===== config.mk =====
export PLATFORM = ihp-sg13g2
export DESIGN_NAME = uart_rx_ctrl
export DESIGN_NICKNAME = d
export VERILOG_FILES = /design/src/rtl/uart_pkg.sv /design/src/rtl/uart_bit_timer.sv /design/src/rtl/uart_rx_ctrl.sv
export SDC_FILE = /design/constraint.sdc
export NUM_CORES = 1
export LEC_CHECK = 0
export BUFFER_PORTS_ARGS = -buffer_cell sg13g2_buf_4
export CAP_MARGIN = 10
export CORE_UTILIZATION = 58
export CTS_CLUSTER_DIAMETER = 40
export DETAILED_ROUTE_END_ITERATION = 8
export PLACE_DENSITY_LB_ADDON = 0.12
export SLEW_MARGIN = 10
export SYNTH_ARGS = -nofsm -noshare
export SYNTH_HDL_FRONTEND = slang
export SYNTH_SLANG_ARGS = --single-unit

===== constraint.sdc =====
create_clock -name clock -period 1.7 [get_ports clock]
set_input_delay 0.17 -clock clock [delete_from_list [all_inputs] [get_ports clock]]
set_output_delay 0.17 -clock clock [all_outputs]
set_load 0.01 [all_outputs]

===== src/rtl/uart_pkg.sv =====
// Shared state encoding and constants for the UART receive path.
package uart_pkg;

  localparam int DEF_DATA_BITS = 8;
  localparam int DEF_DIV_W     = 16;
  localparam int MIN_DIV       = 3;

  typedef enum logic [2:0] {
    IDLE,
    START,
    DATA,
    PARITY,
    STOP
  } rx_state_e;

  function automatic int idx_width(input int n);
    return (n > 1) ? $clog2(n) : 1;
  endfunction

endpackage


===== src/rtl/uart_bit_timer.sv =====
// Bit-period timer: latches the clamped baud divisor at frame start and
// counts clocks within the current bit, flagging the half and full points.
module uart_bit_timer
  import uart_pkg::*;
#(
  parameter int DIV_W = DEF_DIV_W
) (
  input  logic             clock,
  input  logic             reset,
  input  logic             load,
  input  logic             clear,
  input  logic [DIV_W-1:0] baud_div,
  output logic             half_hit,
  output logic             full_hit
);

  logic [DIV_W-1:0] div_q;
  logic [DIV_W-1:0] cnt;
  logic [DIV_W-1:0] div_min;

  // Very short bit periods would leave no room for a half-bit start check.
  assign div_min = (baud_div < DIV_W'(MIN_DIV)) ? DIV_W'(MIN_DIV) : baud_div;

  always_ff @(posedge clock or negedge reset) begin
    if (!reset) begin
      div_q <= DIV_W'(MIN_DIV);
    end else if (load) begin
      div_q <= div_min;
    end
  end

  always_ff @(posedge clock or negedge reset) begin
    if (!reset) begin
      cnt <= '0;
    end else if (clear) begin
      cnt <= '0;
    end else begin
      cnt <= cnt + 1'b1;
    end
  end

  assign half_hit = (cnt == (div_q >> 1));
  assign full_hit = (cnt == div_q);

endmodule


===== src/rtl/uart_rx_ctrl.sv =====
// UART receive controller: start detection, mid-bit sampling, optional parity,
// stop check and a single-entry holding register with valid/ready handoff.
//
// state  | meaning
// IDLE   | line idle, waiting for a low level while enabled
// START  | confirming the start bit at its midpoint
// DATA   | sampling data bits LSB first at each bit midpoint
// PARITY | sampling the parity bit
// STOP   | sampling the stop bit, then committing the frame
module uart_rx_ctrl
  import uart_pkg::*;
#(
  parameter int DATA_BITS = DEF_DATA_BITS,
  parameter int DIV_W     = DEF_DIV_W
) (
  input  logic                 clock,
  input  logic                 reset,
  input  logic                 rx_en,
  input  logic [DIV_W-1:0]     baud_div,
  input  logic                 parity_en,
  input  logic                 parity_odd,
  input  logic                 rx_in,
  output logic [DATA_BITS-1:0] rx_data,
  output logic                 rx_valid,
  input  logic                 rx_ready,
  output logic                 frame_err,
  output logic                 parity_err,
  output logic                 overrun,
  output logic                 busy
);

  localparam int IDX_W = idx_width(DATA_BITS);

  rx_state_e state_q;
  rx_state_e state_nx;

  logic                 rx_meta;
  logic                 rx_s;
  logic [DATA_BITS-1:0] shreg;
  logic [IDX_W-1:0]     bit_idx;
  logic                 perr;
  logic                 last_bit;
  logic                 hold_free;

  logic timer_load;
  logic timer_clear;
  logic half_hit;
  logic full_hit;
  logic start_data;
  logic shift_en;
  logic parity_smp;
  logic commit;

  // rx_in is asynchronous to clock; idle level is high.
  always_ff @(posedge clock or negedge reset) begin
    if (!reset) begin
      rx_meta <= 1'b1;
      rx_s    <= 1'b1;
    end else begin
      rx_meta <= rx_in;
      rx_s    <= rx_meta;
    end
  end

  uart_bit_timer #(
    .DIV_W(DIV_W)
  ) u_bit_timer (
    .clock    (clock),
    .reset    (reset),
    .load     (timer_load),
    .clear    (timer_clear),
    .baud_div (baud_div),
    .half_hit (half_hit),
    .full_hit (full_hit)
  );

  assign last_bit = (bit_idx == IDX_W'(DATA_BITS - 1));

  always_ff @(posedge clock or negedge reset) begin
    if (!reset) begin
      state_q <= IDLE;
    end else begin
      state_q <= state_nx;
    end
  end

  always_comb begin
    state_nx    = state_q;
    timer_load  = 1'b0;
    timer_clear = 1'b0;
    start_data  = 1'b0;
    shift_en    = 1'b0;
    parity_smp  = 1'b0;
    commit      = 1'b0;
    if (state_q != IDLE && !rx_en) begin
      state_nx    = IDLE;
      timer_clear = 1'b1;
    end else begin
      case (state_q)
        IDLE: begin
          timer_clear = 1'b1;
          if (rx_en && !rx_s) begin
            state_nx   = START;
            timer_load = 1'b1;
          end
        end
        START: begin
          if (half_hit) begin
            timer_clear = 1'b1;
            if (rx_s) begin
              state_nx = IDLE;
            end else begin
              state_nx   = DATA;
              start_data = 1'b1;
            end
          end
        end
        DATA: begin
          if (full_hit) begin
            timer_clear = 1'b1;
            shift_en    = 1'b1;
            if (last_bit) begin
              state_nx = parity_en ? PARITY : STOP;
            end
          end
        end
        PARITY: begin
          if (full_hit) begin
            timer_clear = 1'b1;
            parity_smp  = 1'b1;
            state_nx    = STOP;
          end
        end
        STOP: begin
          // Leaving at mid stop bit lets the next start edge be caught.
          if (full_hit) begin
            timer_clear = 1'b1;
            commit      = 1'b1;
            state_nx    = IDLE;
          end
        end
        default: begin
          state_nx    = IDLE;
          timer_clear = 1'b1;
        end
      endcase
    end
  end

  always_ff @(posedge clock or negedge reset) begin
    if (!reset) begin
      shreg   <= '0;
      bit_idx <= '0;
      perr    <= 1'b0;
    end else begin
      if (start_data) begin
        bit_idx <= '0;
        perr    <= 1'b0;
      end
      if (shift_en) begin
        shreg <= {rx_s, shreg[DATA_BITS-1:1]};
        if (!last_bit) begin
          bit_idx <= bit_idx + 1'b1;
        end
      end
      if (parity_smp) begin
        perr <= rx_s ^ (^shreg) ^ parity_odd;
      end
    end
  end

  assign hold_free = !rx_valid || rx_ready;

  always_ff @(posedge clock or negedge reset) begin
    if (!reset) begin
      rx_data    <= '0;
      rx_valid   <= 1'b0;
      frame_err  <= 1'b0;
      parity_err <= 1'b0;
      overrun    <= 1'b0;
    end else begin
      overrun <= commit && !hold_free;
      if (commit && hold_free) begin
        rx_data    <= shreg;
        rx_valid   <= 1'b1;
        frame_err  <= ~rx_s;
        parity_err <= perr;
      end else if (rx_valid && rx_ready) begin
        rx_valid <= 1'b0;
      end
    end
  end

  assign busy = (state_q != IDLE);

endmodule


# == Word-level counts from Yosys, hierarchy flattened ==
# Index checks and enable logic that the tools add are counted.
# op_classes
bitwise,3
reduce_logical,17
add_sub_neg,2
muxes,36
n_eq_ne,13
order_cmp,1
# ops
operator,n
2-to-1 mux 3 bit,11
2-to-1 mux 16 bit,2
2-to-1 mux 1 bit,20
!= test 3 bit (second input constant),6
adder 16 x 1 -> 16 bit (second input constant),1
equality test 16 x 15 -> 1 bit,1
equality test 16 bit,1
< comparator 16 x 2 -> 1 bit (second input constant),1
case mux 3 bit (5 select lines),1
XOR reduction 8 bit,1
equality test 3 x 2 -> 1 bit (second input constant),2
equality test 3 bit (second input constant),2
AND reduction 6 bit,1
logical AND 1 bit,5
logical NOT 1 bit,4
nonzero test 2 bit,2
adder 3 x 1 -> 3 bit (second input constant),1
equality test 3 x 1 -> 1 bit (second input constant),1
logical NOT 3 bit,1
nonzero test 3 bit,1
OR reduction 3 bit,1
2-to-1 mux 2 bit,1
case mux 1 bit (2 select lines),1
XOR 1 bit,2
2 further kinds,2
# word_totals
input_bits,23
ff_bits,61
output_inout_bits,13

# == Longest topological paths before layout ==
# Gate-level depths: netlist of the first run.
# logic_depth
word_depth,7
mapped_depth,8
mapped_depth_nobuf,6

# == Modules after synthesis ==
# A second synthesis of the first run with hierarchy kept.
# hier_totals
cells_unflattened,279
area_unflattened_um2,5621.0
# modules_own_cells
module,area_each_um2,seq_area_each_um2,cells_each,n_inst
uart_bit_timer,3149.8,1567.6,162,1
uart_rx_ctrl,2471.2,1420.7,117,1

# == Least setup slack after synthesis of the first run ==
# Ideal clock, no wire load.
# synth_path
path_type,flip-flop to flip-flop
start,reg u_bit_timer.cnt[8]
end,reg shreg[6]
arrival_ns,1.230
synth_period_minus_slack_ns,1.352
path_slack_ns,0.348
path_buffers,1
required_ns,1.578
stages_incl_launch_ff,7
path_cell_list,dfrbpq_1 -> xnor2_1 -> nand4_1 -> nor4_2 -> and2_1 -> buf_8 -> mux2_1
# synth_via
elab_chain_len,4
# synth_rtl
element,line,text
"start, declared",uart_bit_timer.sv:18,logic [DIV_W-1:0] cnt;
"start signal, assigned",uart_bit_timer.sv:38,cnt <= cnt + 1'b1;
equality test 16 bit,uart_bit_timer.sv:43,assign full_hit = (cnt == div_q);
2-to-1 mux 1 bit,uart_rx_ctrl.sv:119,if (full_hit) begin
2-to-1 mux 1 bit,uart_rx_ctrl.sv:99,case (state_q)
2-to-1 mux 1 bit,uart_rx_ctrl.sv:95,if (state_q != IDLE && !rx_en) begin
"end signal, assigned",uart_rx_ctrl.sv:161,"shreg <= {rx_s, shreg[DATA_BITS-1:1]};"
"end, declared",uart_rx_ctrl.sv:39,logic [DATA_BITS-1:0] shreg;
# Every way passes these cells.
# A chain may end at the register's enable or synchronous reset.

# == Final worst setup path of the first run ==
# layout_path
start,reg u_bit_timer.cnt[8]
end,reg state_q[2]
# layout_via
elab_chain_len,3
word_cells_on_any_way,7
# layout_rtl
element,line,text
equality test 16 bit / equality test 16 x 15 -> 1 bit (equally long branches),"uart_bit_timer.sv:43, uart_bit_timer.sv:42",
!= test 3 bit (no source line),-,
AND reduction 6 bit (no source line) *,-,
"end signal, assigned",uart_rx_ctrl.sv:83,state_q <= state_nx;
"end, declared",uart_rx_ctrl.sv:34,rx_state_e state_q;
# Every way passes the cells marked *; elsewhere a longest branch is shown, timed or not.

==> results.json, run 1 <==
{
  "grt_antenna_before_repair": 0,
  "gp_congestion": 0.524,
  "fin_tns_setup_ps": 0,
  "io_buffers": 35,
  "synthesis.area_sq_mm": 0.00549,
  "cp_num_buf_inv": 1,
  "r2r_end": "state_q[2]",
  "max_slew_margin_pct": 85.8,
  "power_switching_mw": 0.781,
  "grt_pass1_wl_mm": 14.1,
  "synthCells": 266,
  "clock_latency_ps": 330,
  "n_antenna_cell": 0,
  "p_leak_nw": 211,
  "worst_pin_slew_ps": 355,
  "grt_overflow": 0,
  "reg2reg_depth": 7,
  "cp.depth": 7,
  "combPwrFrac_pct": 13.3,
  "num-nets-final": 364,
  "wl_metal3_mm": 4.14,
  "timing.reg2reg.setup_slack_ps": 140,
  "ir_drop_mv": 8.45,
  "synth_seq_cells": 61,
  "taps": 0,
  "critical_path_class": "flip-flop to flip-flop",
  "power_frac_seq_pct": 59.3,
  "root_buffer": "buf_4",
  "wl_metal2_mm": 4.45,
  "cp.required_ps": 1890,
  "grt_pass1_vias": 2268,
  "cpMaxStageDelayCell": "nor4_2",
  "hpwl_mm": 6.63,
  "hold_ws_ps": 38.9,
  "cp_max_fo": 6,
  "drv_fanout": 1,
  "ant_nets": 0,
  "wl_metal4_microns": 95,
  "cts_tree": "done",
  "switching_share_pct": 19.3,
  "clk_pin_slew_ps": 30,
  "slew_violations": 0,
  "finalSetupViolCount": 0,
  "critPathMaxStageDelay_ps": 320,
  "crit_family": "simple AND/OR/NAND/NOR gates",
  "drtPass1Iterations": 4,
  "finalCriticalPeriod_ps": 1560,
  "die_area_sq_mm": 0.0175,
  "drive_above_1_share_pct": 17.3,
  "p_int_mw": 3.26,
  "io_pins": 36,
  "syn_avg_cell_area_sq_um": 20.7,
  "cts_inserted_buffers": 17,
  "h-tree-depth": 4,
  "start_util_pct": 60.0,
  "cp_common_cell": "o21ai_1",
  "maxCapViolations": 0,
  "routed_via_density": 6.16,
  "violations": "fanout limit",
  "cp-start-kind": "flip-flop",
  "hold_path.class": "input pin to asynchronous set/reset pin",
  "status": "complete, but fails checks",
  "synthDistinctLibCells": 26,
  "num_vias": 2106,
  "area_delta_synth_final_pct": 19.0,
  "core_area_sq_mm": 0.00916,
  "rsz0062_at_grt": "no",
  "power_density_mw_per_mm2": 618,
  "grt_max_degree": 17,
  "ys_seq_area_share_pct": 54.4,
  "end_kind": "flip-flop",
  "clock-sinks": 61,
  "final_hold_viol_count": 0,
  "cts_setup_buffers": 0,
  "fp.dieW_microns": 132,
  "drc": 0,
  "ys_warn_count": 1,
  "initialDrtViolationCount": 122,
  "track_usage_pct": 7.27,
  "worstPathArrival_ps": 1750,
  "nFillCells": 399,
  "wl_per_cell_microns": 25.4,
  "p_clk_share_pct": 27.5,
  "routed_wl_mm": 8.68,
  "rows": 25,
  "r2r-start": "u_bit_timer.cnt[8]",
  "min_period_over_period_pct": 91.8,
  "die_y_microns": 132,
  "path_cells": "xnor2_1 -> nand4_1 -> nor4_2 -> buf_1 -> o21ai_1 -> or4_1 -> o21ai_1",
  "clock-skew-final_ps": 5.33,
  "clock_path_buffers": 2,
  "syn_nets": 289,
  "fmax_mhz": 641
}
[cells by family after synthesis]
kind of cell	Yosys count	share of synthesized area, %
xor+xnor	55	14.5
compound gates	16	2.87
flops	61	54.4
simple gates	85	14.3
buf+inv	16	2.97
mux	33	10.9
[cells in the mapped netlist, drive strengths merged]
library cell	n	share of area, %
a21o	1	0.23
a21oi	5	0.92
a22oi	2	0.39
and2	5	0.83
and4	3	0.79
buf	6	2.0
dfrbpq	61	54
inv	10	0.99
mux2	33	11
nand2	11	1.5
nand2b	2	0.33
nand3	14	2.3
nand4	12	2.4
nor2	21	2.8
nor2b	4	0.66
nor3	2	0.33
nor4	6	1.4
o21ai	8	1.3
or2	3	0.50
or4	2	0.53
xnor2	38	10
xor2	17	4.5
[through the flow]
| stage | cell area [sq um] | worst slack, ps | std cells | util (%) | power [mW] |
|---|---|---|---|---|---|
| floorplan | 5490 | 348 | 266 | - | 2.77 |
| global placement | 6080 | 188 | 319 | 66.4 | 2.94 |
| detailed placement | 6080 | 159 | 319 | 66.4 | 2.94 |
| CTS | 6540 | 135 | 342 | 71.3 | 4.06 |
| global route | 6540 | 28.7 | 342 | 71.3 | 4.19 |
| finish | 6540 | 140 | 342 | 71.3 | 4.04 |
[placed cells by master (no fill, tap or decap)]
master and count:
or2_1 3, dlygate4sd3_1 3, and2_1 5, a21o_1 1, a22oi_1 2, buf_1 20
nor4_1 5, a21oi_1 4, and4_1 3, nand2b_1 2, nand2_1 11, inv_1 13
nand4_1 12, or4_1 2, buf_4 37, nor2_1 20, dfrbpq_1 61, nor3_1 2
nor4_2 1, mux2_1 33, buf_2 3, nor2b_1 4, nand3_1 14, a21oi_2 1
o21ai_1 8, xnor2_1 38, buf_8 16, nor2_2 1, xor2_1 17
[layout make-up]
class | instances | area (sq um) | area share, %
clock inverters | 3 | 16.3 | 0.250
flip-flops and latches | 61 | 2990 | 45.7
clock buffers | 17 | 392 | 6.00
multi-input cells | 189 | 2340 | 35.8
repair buffers | 62 | 744 | 11.4
inverters | 10 | 54.4 | 0.833
[power groups by stage]
stage / sequential, mW / combinational (mW) / clock [mW]
2_1_floorplan: 2.35 / 0.418 / 0
3_3_place_gp: 2.42 / 0.526 / 0
3_5_place_dp: 2.42 / 0.523 / 0
4_1_cts: 2.40 / 0.532 / 1.12
5_1_grt: 2.42 / 0.587 / 1.18
6_report: 2.39 / 0.535 / 1.11
[how the worst max path moves through the flow]
stage | from | end | slack [ps]
after floorplan | u_bit_timer.cnt[8] | shreg[6] | 350
after global placement | u_bit_timer.cnt[8] | state_q[2] | 190
after detailed placement | u_bit_timer.cnt[5] | rx_data[4] | 160
after CTS | u_bit_timer.cnt[8] | state_q[2] | 130
after global routing | u_bit_timer.cnt[5] | rx_data[7] | 30
final | u_bit_timer.cnt[8] | state_q[2] | 140
[registers in the layout (all words and copies together) (netlist names)]
| signal | count |
|---|---|
| bit_idx | 3 |
| parity_err | 1 |
| rx_meta | 1 |
| u_bit_timer.div_q | 16 |
| rx_valid | 1 |
| rx_s | 1 |
| overrun | 1 |
| perr | 1 |
| u_bit_timer.cnt | 16 |
| rx_data | 8 |
| shreg | 8 |
| state_q | 3 |
| frame_err | 1 |
[per-layer routing]
layer	vias up	global-route usage, %	share of wire, %
Metal1	1120	-	-
Metal2	957	17.4	51
Metal3	29	12.2	48
Metal4	0	0.0538	1.1
Metal5	-	0	0
[timing repair]
| item | 4_1_cts | 5_1_grt |
|---|---|---|
| hold buffers | 3 | 0 |
| resized for setup | 0 | 0 |
| endpoints found under the hold margin | 3 | 0 |
Power figures use the tool's default switching activity.
==> run 2, diff against run 1 <==
CORE_UTILIZATION = 50   (was 58)
==> results.json, run 2 (synthesized netlist as in run 1, its figures left out) <==
{
  "grt_overflow": 0,
  "fp.dieW_microns": 140,
  "max_slew_margin_pct": 88.8,
  "violations": "fanout limit",
  "cp-start-kind": "flip-flop",
  "nFillCells": 543,
  "die_y_microns": 140,
  "core_area_sq_mm": 0.0106,
  "fin_tns_setup_ps": 0,
  "wl_per_cell_microns": 25.2,
  "wl_metal2_mm": 4.37,
  "track_usage_pct": 6.78,
  "area_delta_synth_final_pct": 19.5,
  "critPathMaxStageDelay_ps": 260,
  "power_density_mw_per_mm2": 616,
  "path_cells": "xnor2_1 -> nand4_1 -> nor4_2 -> buf_2 -> buf_1 -> nor2_2 -> a21oi_2 -> buf_1 -> nor2_1",
  "drv_fanout": 1,
  "cp.required_ps": 1910,
  "grt_max_degree": 17,
  "hold_ws_ps": 35.9,
  "wl_metal4_microns": 32,
  "status": "complete, but fails checks",
  "clock-sinks": 61,
  "routed_via_density": 6.02,
  "routed_wl_mm": 8.72,
  "r2r_end": "u_bit_timer.cnt[2]",
  "clock-skew-final_ps": 3.80,
  "crit_end": "u_bit_timer.cnt[2]",
  "p_int_mw": 3.25,
  "initialDrtViolationCount": 122,
  "final_core_util_pct": 61.8,
  "finalSetupViolCount": 0,
  "gp_congestion": 0.536,
  "timing.reg2reg.setup_slack_ps": 140,
  "mostFrequentLayoutCells": "dfrbpq_1, xnor2_1, buf_4, mux2_1, buf_1",
  "wl_metal3_mm": 4.32,
  "cts_inserted_buffers": 17,
  "finalCriticalPeriod_ps": 1560,
  "slew_violations": 0,
  "rsz0062_at_grt": "no",
  "final_common_cell": "dfrbpq_1",
  "fmax_mhz": 642,
  "h-tree-depth": 4,
  "power_frac_seq_pct": 59.2,
  "hpwl_mm": 6.64,
  "cts_tree": "done",
  "critical_path_class": "flip-flop to flip-flop",
  "taps": 0,
  "power_switching_mw": 0.791,
  "root_buffer": "buf_4",
  "p_clk_share_pct": 27.7,
  "p_leak_nw": 296,
  "grt_pass1_vias": 2261,
  "num_vias": 2084,
  "num-nets-final": 368,
  "start_util_pct": 51.7,
  "cp_max_fo": 6,
  "min_period_over_period_pct": 91.7,
  "drtPass1Iterations": 4,
  "switching_share_pct": 19.6,
  "rows": 27,
  "top_regs": "u_bit_timer.cnt x16, u_bit_timer.div_q x16",
  "maxCapViolations": 0,
  "cp_common_cell": "buf_1",
  "hold_path.class": "input pin to asynchronous set/reset pin",
  "io_pins": 36,
  "clock_path_buffers": 2,
  "reg2reg_depth": 9,
  "final_hold_viol_count": 0,
  "r2r-start": "u_bit_timer.cnt[8]",
  "drive_above_1_share_pct": 17.1,
  "n_antenna_cell": 0,
  "clock_latency_ps": 330,
  "combPwrFrac_pct": 13.1,
  "die_area_sq_mm": 0.0196,
  "ir_drop_mv": 4.31,
  "worstPathArrival_ps": 1770,
  "post_cts_resized": 0,
  "worst_pin_slew_ps": 281,
  "io_buffers": 35,
  "cp-startpoint": "u_bit_timer.cnt[8]",
  "ant_nets": 0,
  "grt_antenna_before_repair": 0,
  "end_kind": "flip-flop",
  "cpMaxStageDelayCell": "dfrbpq_1",
  "grt_pass1_wl_mm": 14.5,
  "drc": 0,
  "clk_pin_slew_ps": 30
}
run 2: cell types whose count changed in the layout (fill, tap and decap cells not counted):
cell | before | now
buf_1 | 20 | 24
run 2: metrics by stage:
stage,instance area [sq um],std cells,power (mW),worst slack [ps]
after floorplan,5490,266,2.77,348
after detailed placement,6080,319,2.94,89.6
after global routing,6570,346,4.22,70.7
after CTS,6540,342,4.07,75.2
final,6570,346,4.04,141
after global placement,6080,319,2.94,132
run 2: repair_timing:
item                                   CTS  global route
setup buffers                            0             4
setup endpoints to repair                0            15
hold buffers                             3             0
endpoints found under the hold margin    3             0
run 2: routing by layer:
layer / share of wire [%] / up-vias / global-route usage [%]
Metal2: 50 / 945 / 16.0
Metal5: 0 / - / 0
Metal4: 0.37 / 0 / 0
Metal3: 50 / 12 / 11.6
Metal1: - / 1127 / -
run 2: how the worst min path moves through the flow:
stage | start | endpoint | slack (ps) | depth (start not counted)
global placement | rx_meta | rx_s | 180 | 0
global route | reset | parity_err | 8 | 1
CTS | reset | parity_err | 30 | 1
finish | reset | parity_err | 40 | 1
floorplan | rx_meta | rx_s | 180 | 0
detailed placement | rx_meta | rx_s | 190 | 0
run 2: final cells by class:
cell class	instances	area, sq um	share of cell area (%)
inverter	10	54.4	0.829
clock inverter	3	16.3	0.249
sequential	61	2990	45.5
clock buffer	17	392	5.97
timing repair buffer	66	773	11.8
multi-input combinational	189	2340	35.7
run 2: power by group through the flow:
stage | Clock (mW) | Combinational (mW) | Sequential (mW)
5_1_grt | 1.21 | 0.580 | 2.43
6_report | 1.12 | 0.529 | 2.40
2_1_floorplan | 0 | 0.418 | 2.35
3_5_place_dp | 0 | 0.519 | 2.42
3_3_place_gp | 0 | 0.515 | 2.42
4_1_cts | 1.14 | 0.528 | 2.40
run 2: worst max-delay path: cells and delay by family (launching register included):
| family | cells | cell delay, ps |
|---|---|---|
| xor gates and xnor gates | 1 | 130 |
| buffers and inverters | 3 | 460 |
| and+or+nand+nor | 4 | 460 |
| DFF | 1 | 260 |
| AOI/OAI and AO/OA | 1 | 110 |
==> run 3, diff against run 2 <==
CELL_PAD_IN_SITES_DETAIL_PLACEMENT = 1   (was unset)
CELL_PAD_IN_SITES_GLOBAL_PLACEMENT = 1   (was unset)
CORE_MARGIN = 24   (was unset)
CORE_UTILIZATION = 48   (was 50)
SKIP_LAST_GASP = 1   (was unset)
==> results.json, run 3 (synthesized netlist as in run 1, its figures left out) <==
{
  "grt_pass1_wl_mm": 15.7,
  "cp_max_fo": 6,
  "critPathMaxStageDelay_ps": 230,
  "cp_common_cell": "buf_1",
  "cp_num_buf_inv": 3,
  "status": "complete, but fails checks",
  "multiInputGateArea_sq_mm": 0.00234,
  "p_clk_share_pct": 27.2,
  "area_delta_synth_final_pct": 19.4,
  "die_y_microns": 155,
  "worstPathArrival_ps": 1700,
  "critical_path_class": "flip-flop to flip-flop",
  "grt_overflow": 0,
  "root_buffer": "buf_4",
  "finalSetupViolCount": 0,
  "maxCapViolations": 0,
  "crit_family": "simple AND/OR/NAND/NOR gates",
  "num-nets-final": 367,
  "fmax_mhz": 670,
  "wl_per_cell_microns": 28.0,
  "hold_depth": 2,
  "dp_slack_ps": 138,
  "power_switching_mw": 0.791,
  "hpwl_mm": 7.55,
  "initialDrtViolationCount": 97,
  "total_power_mw": 4.05,
  "cp.depth": 8,
  "grt_antenna_before_repair": 0,
  "cts_tree": "done",
  "clock_path_buffers": 2,
  "nFillCells": 652,
  "cpMaxStageDelayCell": "nor4_1",
  "mostFrequentLayoutCells": "dfrbpq_1, xnor2_1, buf_4, mux2_1, buf_1",
  "die_area_sq_mm": 0.0240,
  "power_density_mw_per_mm2": 617,
  "p_leak_nw": 284,
  "io_buffers": 35,
  "final.setup.worst_slack_ps": 207,
  "register_area_sq_mm": 0.00299,
  "drv_fanout": 1,
  "violations": "fanout limit",
  "clk_pin_slew_ps": 30,
  "ant_nets": 0,
  "routed_wl_mm": 9.64,
  "drtPass1Iterations": 4,
  "p_int_mw": 3.26,
  "ir_drop_mv": 4.75,
  "start_util_pct": 50.5,
  "io_pins": 36,
  "switching_share_pct": 19.6,
  "track_usage_pct": 5.97,
  "finalCriticalPeriod_ps": 1490,
  "core_area_sq_mm": 0.0109,
  "routed_via_density": 6.01,
  "cp-start-kind": "flip-flop",
  "gp_congestion": 0.532,
  "clock_latency_ps": 330,
  "worst_pin_slew_ps": 296,
  "top_regs": "u_bit_timer.cnt x16, u_bit_timer.div_q x16",
  "final_common_cell": "dfrbpq_1",
  "rsz0062_at_grt": "no",
  "max_slew_margin_pct": 88.2,
  "hold_path.class": "input pin to flip-flop",
  "slew_violations": 0,
  "taps": 0,
  "final_hold_viol_count": 0,
  "fin_tns_setup_ps": 0,
  "reg2reg_depth": 8,
  "power_frac_seq_pct": 59.2,
  "rows": 27,
  "grt_pass1_vias": 2410,
  "post_cts_resized": 0,
  "drc": 0,
  "clock-skew-final_ps": 5.58,
  "fp.dieW_microns": 155,
  "h-tree-depth": 4,
  "num_vias": 2074,
  "cts_inserted_buffers": 17,
  "cp.required_ps": 1910,
  "min_period_over_period_pct": 87.8,
  "n_antenna_cell": 0,
  "drive_above_1_share_pct": 17.1,
  "end_kind": "flip-flop",
  "grt_max_degree": 17,
  "path_cells": "buf_1 -> xor2_1 -> nand4_1 -> nor4_1 -> inv_1 -> a21oi_2 -> buf_1 -> nor2_1",
  "clock-sinks": 61,
  "combPwrFrac_pct": 13.6
}
run 3: stage by stage:
stage,instances,hold slack (ps),utilization [%],cell area (sq um)
after floorplan,266,184,-,5490
after global placement,320,185,56.0,6090
after detailed placement,320,185,56.0,6090
after CTS,343,23.9,60.2,6540
after global routing,345,10.9,60.3,6560
final,345,36.3,60.3,6560
run 3: cell type report:
class                      instances  area share [%]
timing repair buffer              65            11.7
inverter                          10           0.830
sequential                        61            45.6
clock inverter                     3           0.249
multi-input combinational        189            35.7
clock buffer                      17            5.98
run 3: path summary, 6_finish.rpt:
| kind | slack, ps | to | startpoint |
|---|---|---|---|
| min in group asynchronous | 50 | u_bit_timer.div_q[1] | reset |
| worst min register to register | 200 | rx_s | rx_meta |
| worst max-delay path | 210 | u_bit_timer.cnt[3] | u_bit_timer.cnt[0] |
| max in group asynchronous | 1170 | rx_valid | reset |
| worst max register to register | 210 | u_bit_timer.cnt[3] | u_bit_timer.cnt[0] |
| worst min-delay path | 40 | u_bit_timer.div_q[15] | baud_div[15] |
run 3: routing by layer:
layer / track usage [%] / routed length (microns) / vias to the layer above / share of wire, %
Metal1: - / - / 1121 / -
Metal2: 14.1 / 4990 / 935 / 52
Metal3: 10.2 / 4590 / 18 / 48
Metal4: 0 / 62 / 0 / 0.64
Metal5: 0 / 0 / - / 0
run 3: repair_timing:
item                       CTS  global route
hold endpoints to repair     3             0
hold buffers                 3             0
setup buffers                0             2
setup endpoints to repair    0             2
run 3: power groups by stage:
stage	sequential [mW]	combinational (mW)	clock, mW
after floorplan	2.35	0.418	0
after global placement	2.42	0.531	0
after detailed placement	2.42	0.542	0
after CTS	2.40	0.553	1.12
after global routing	2.43	0.615	1.19
final	2.39	0.552	1.10
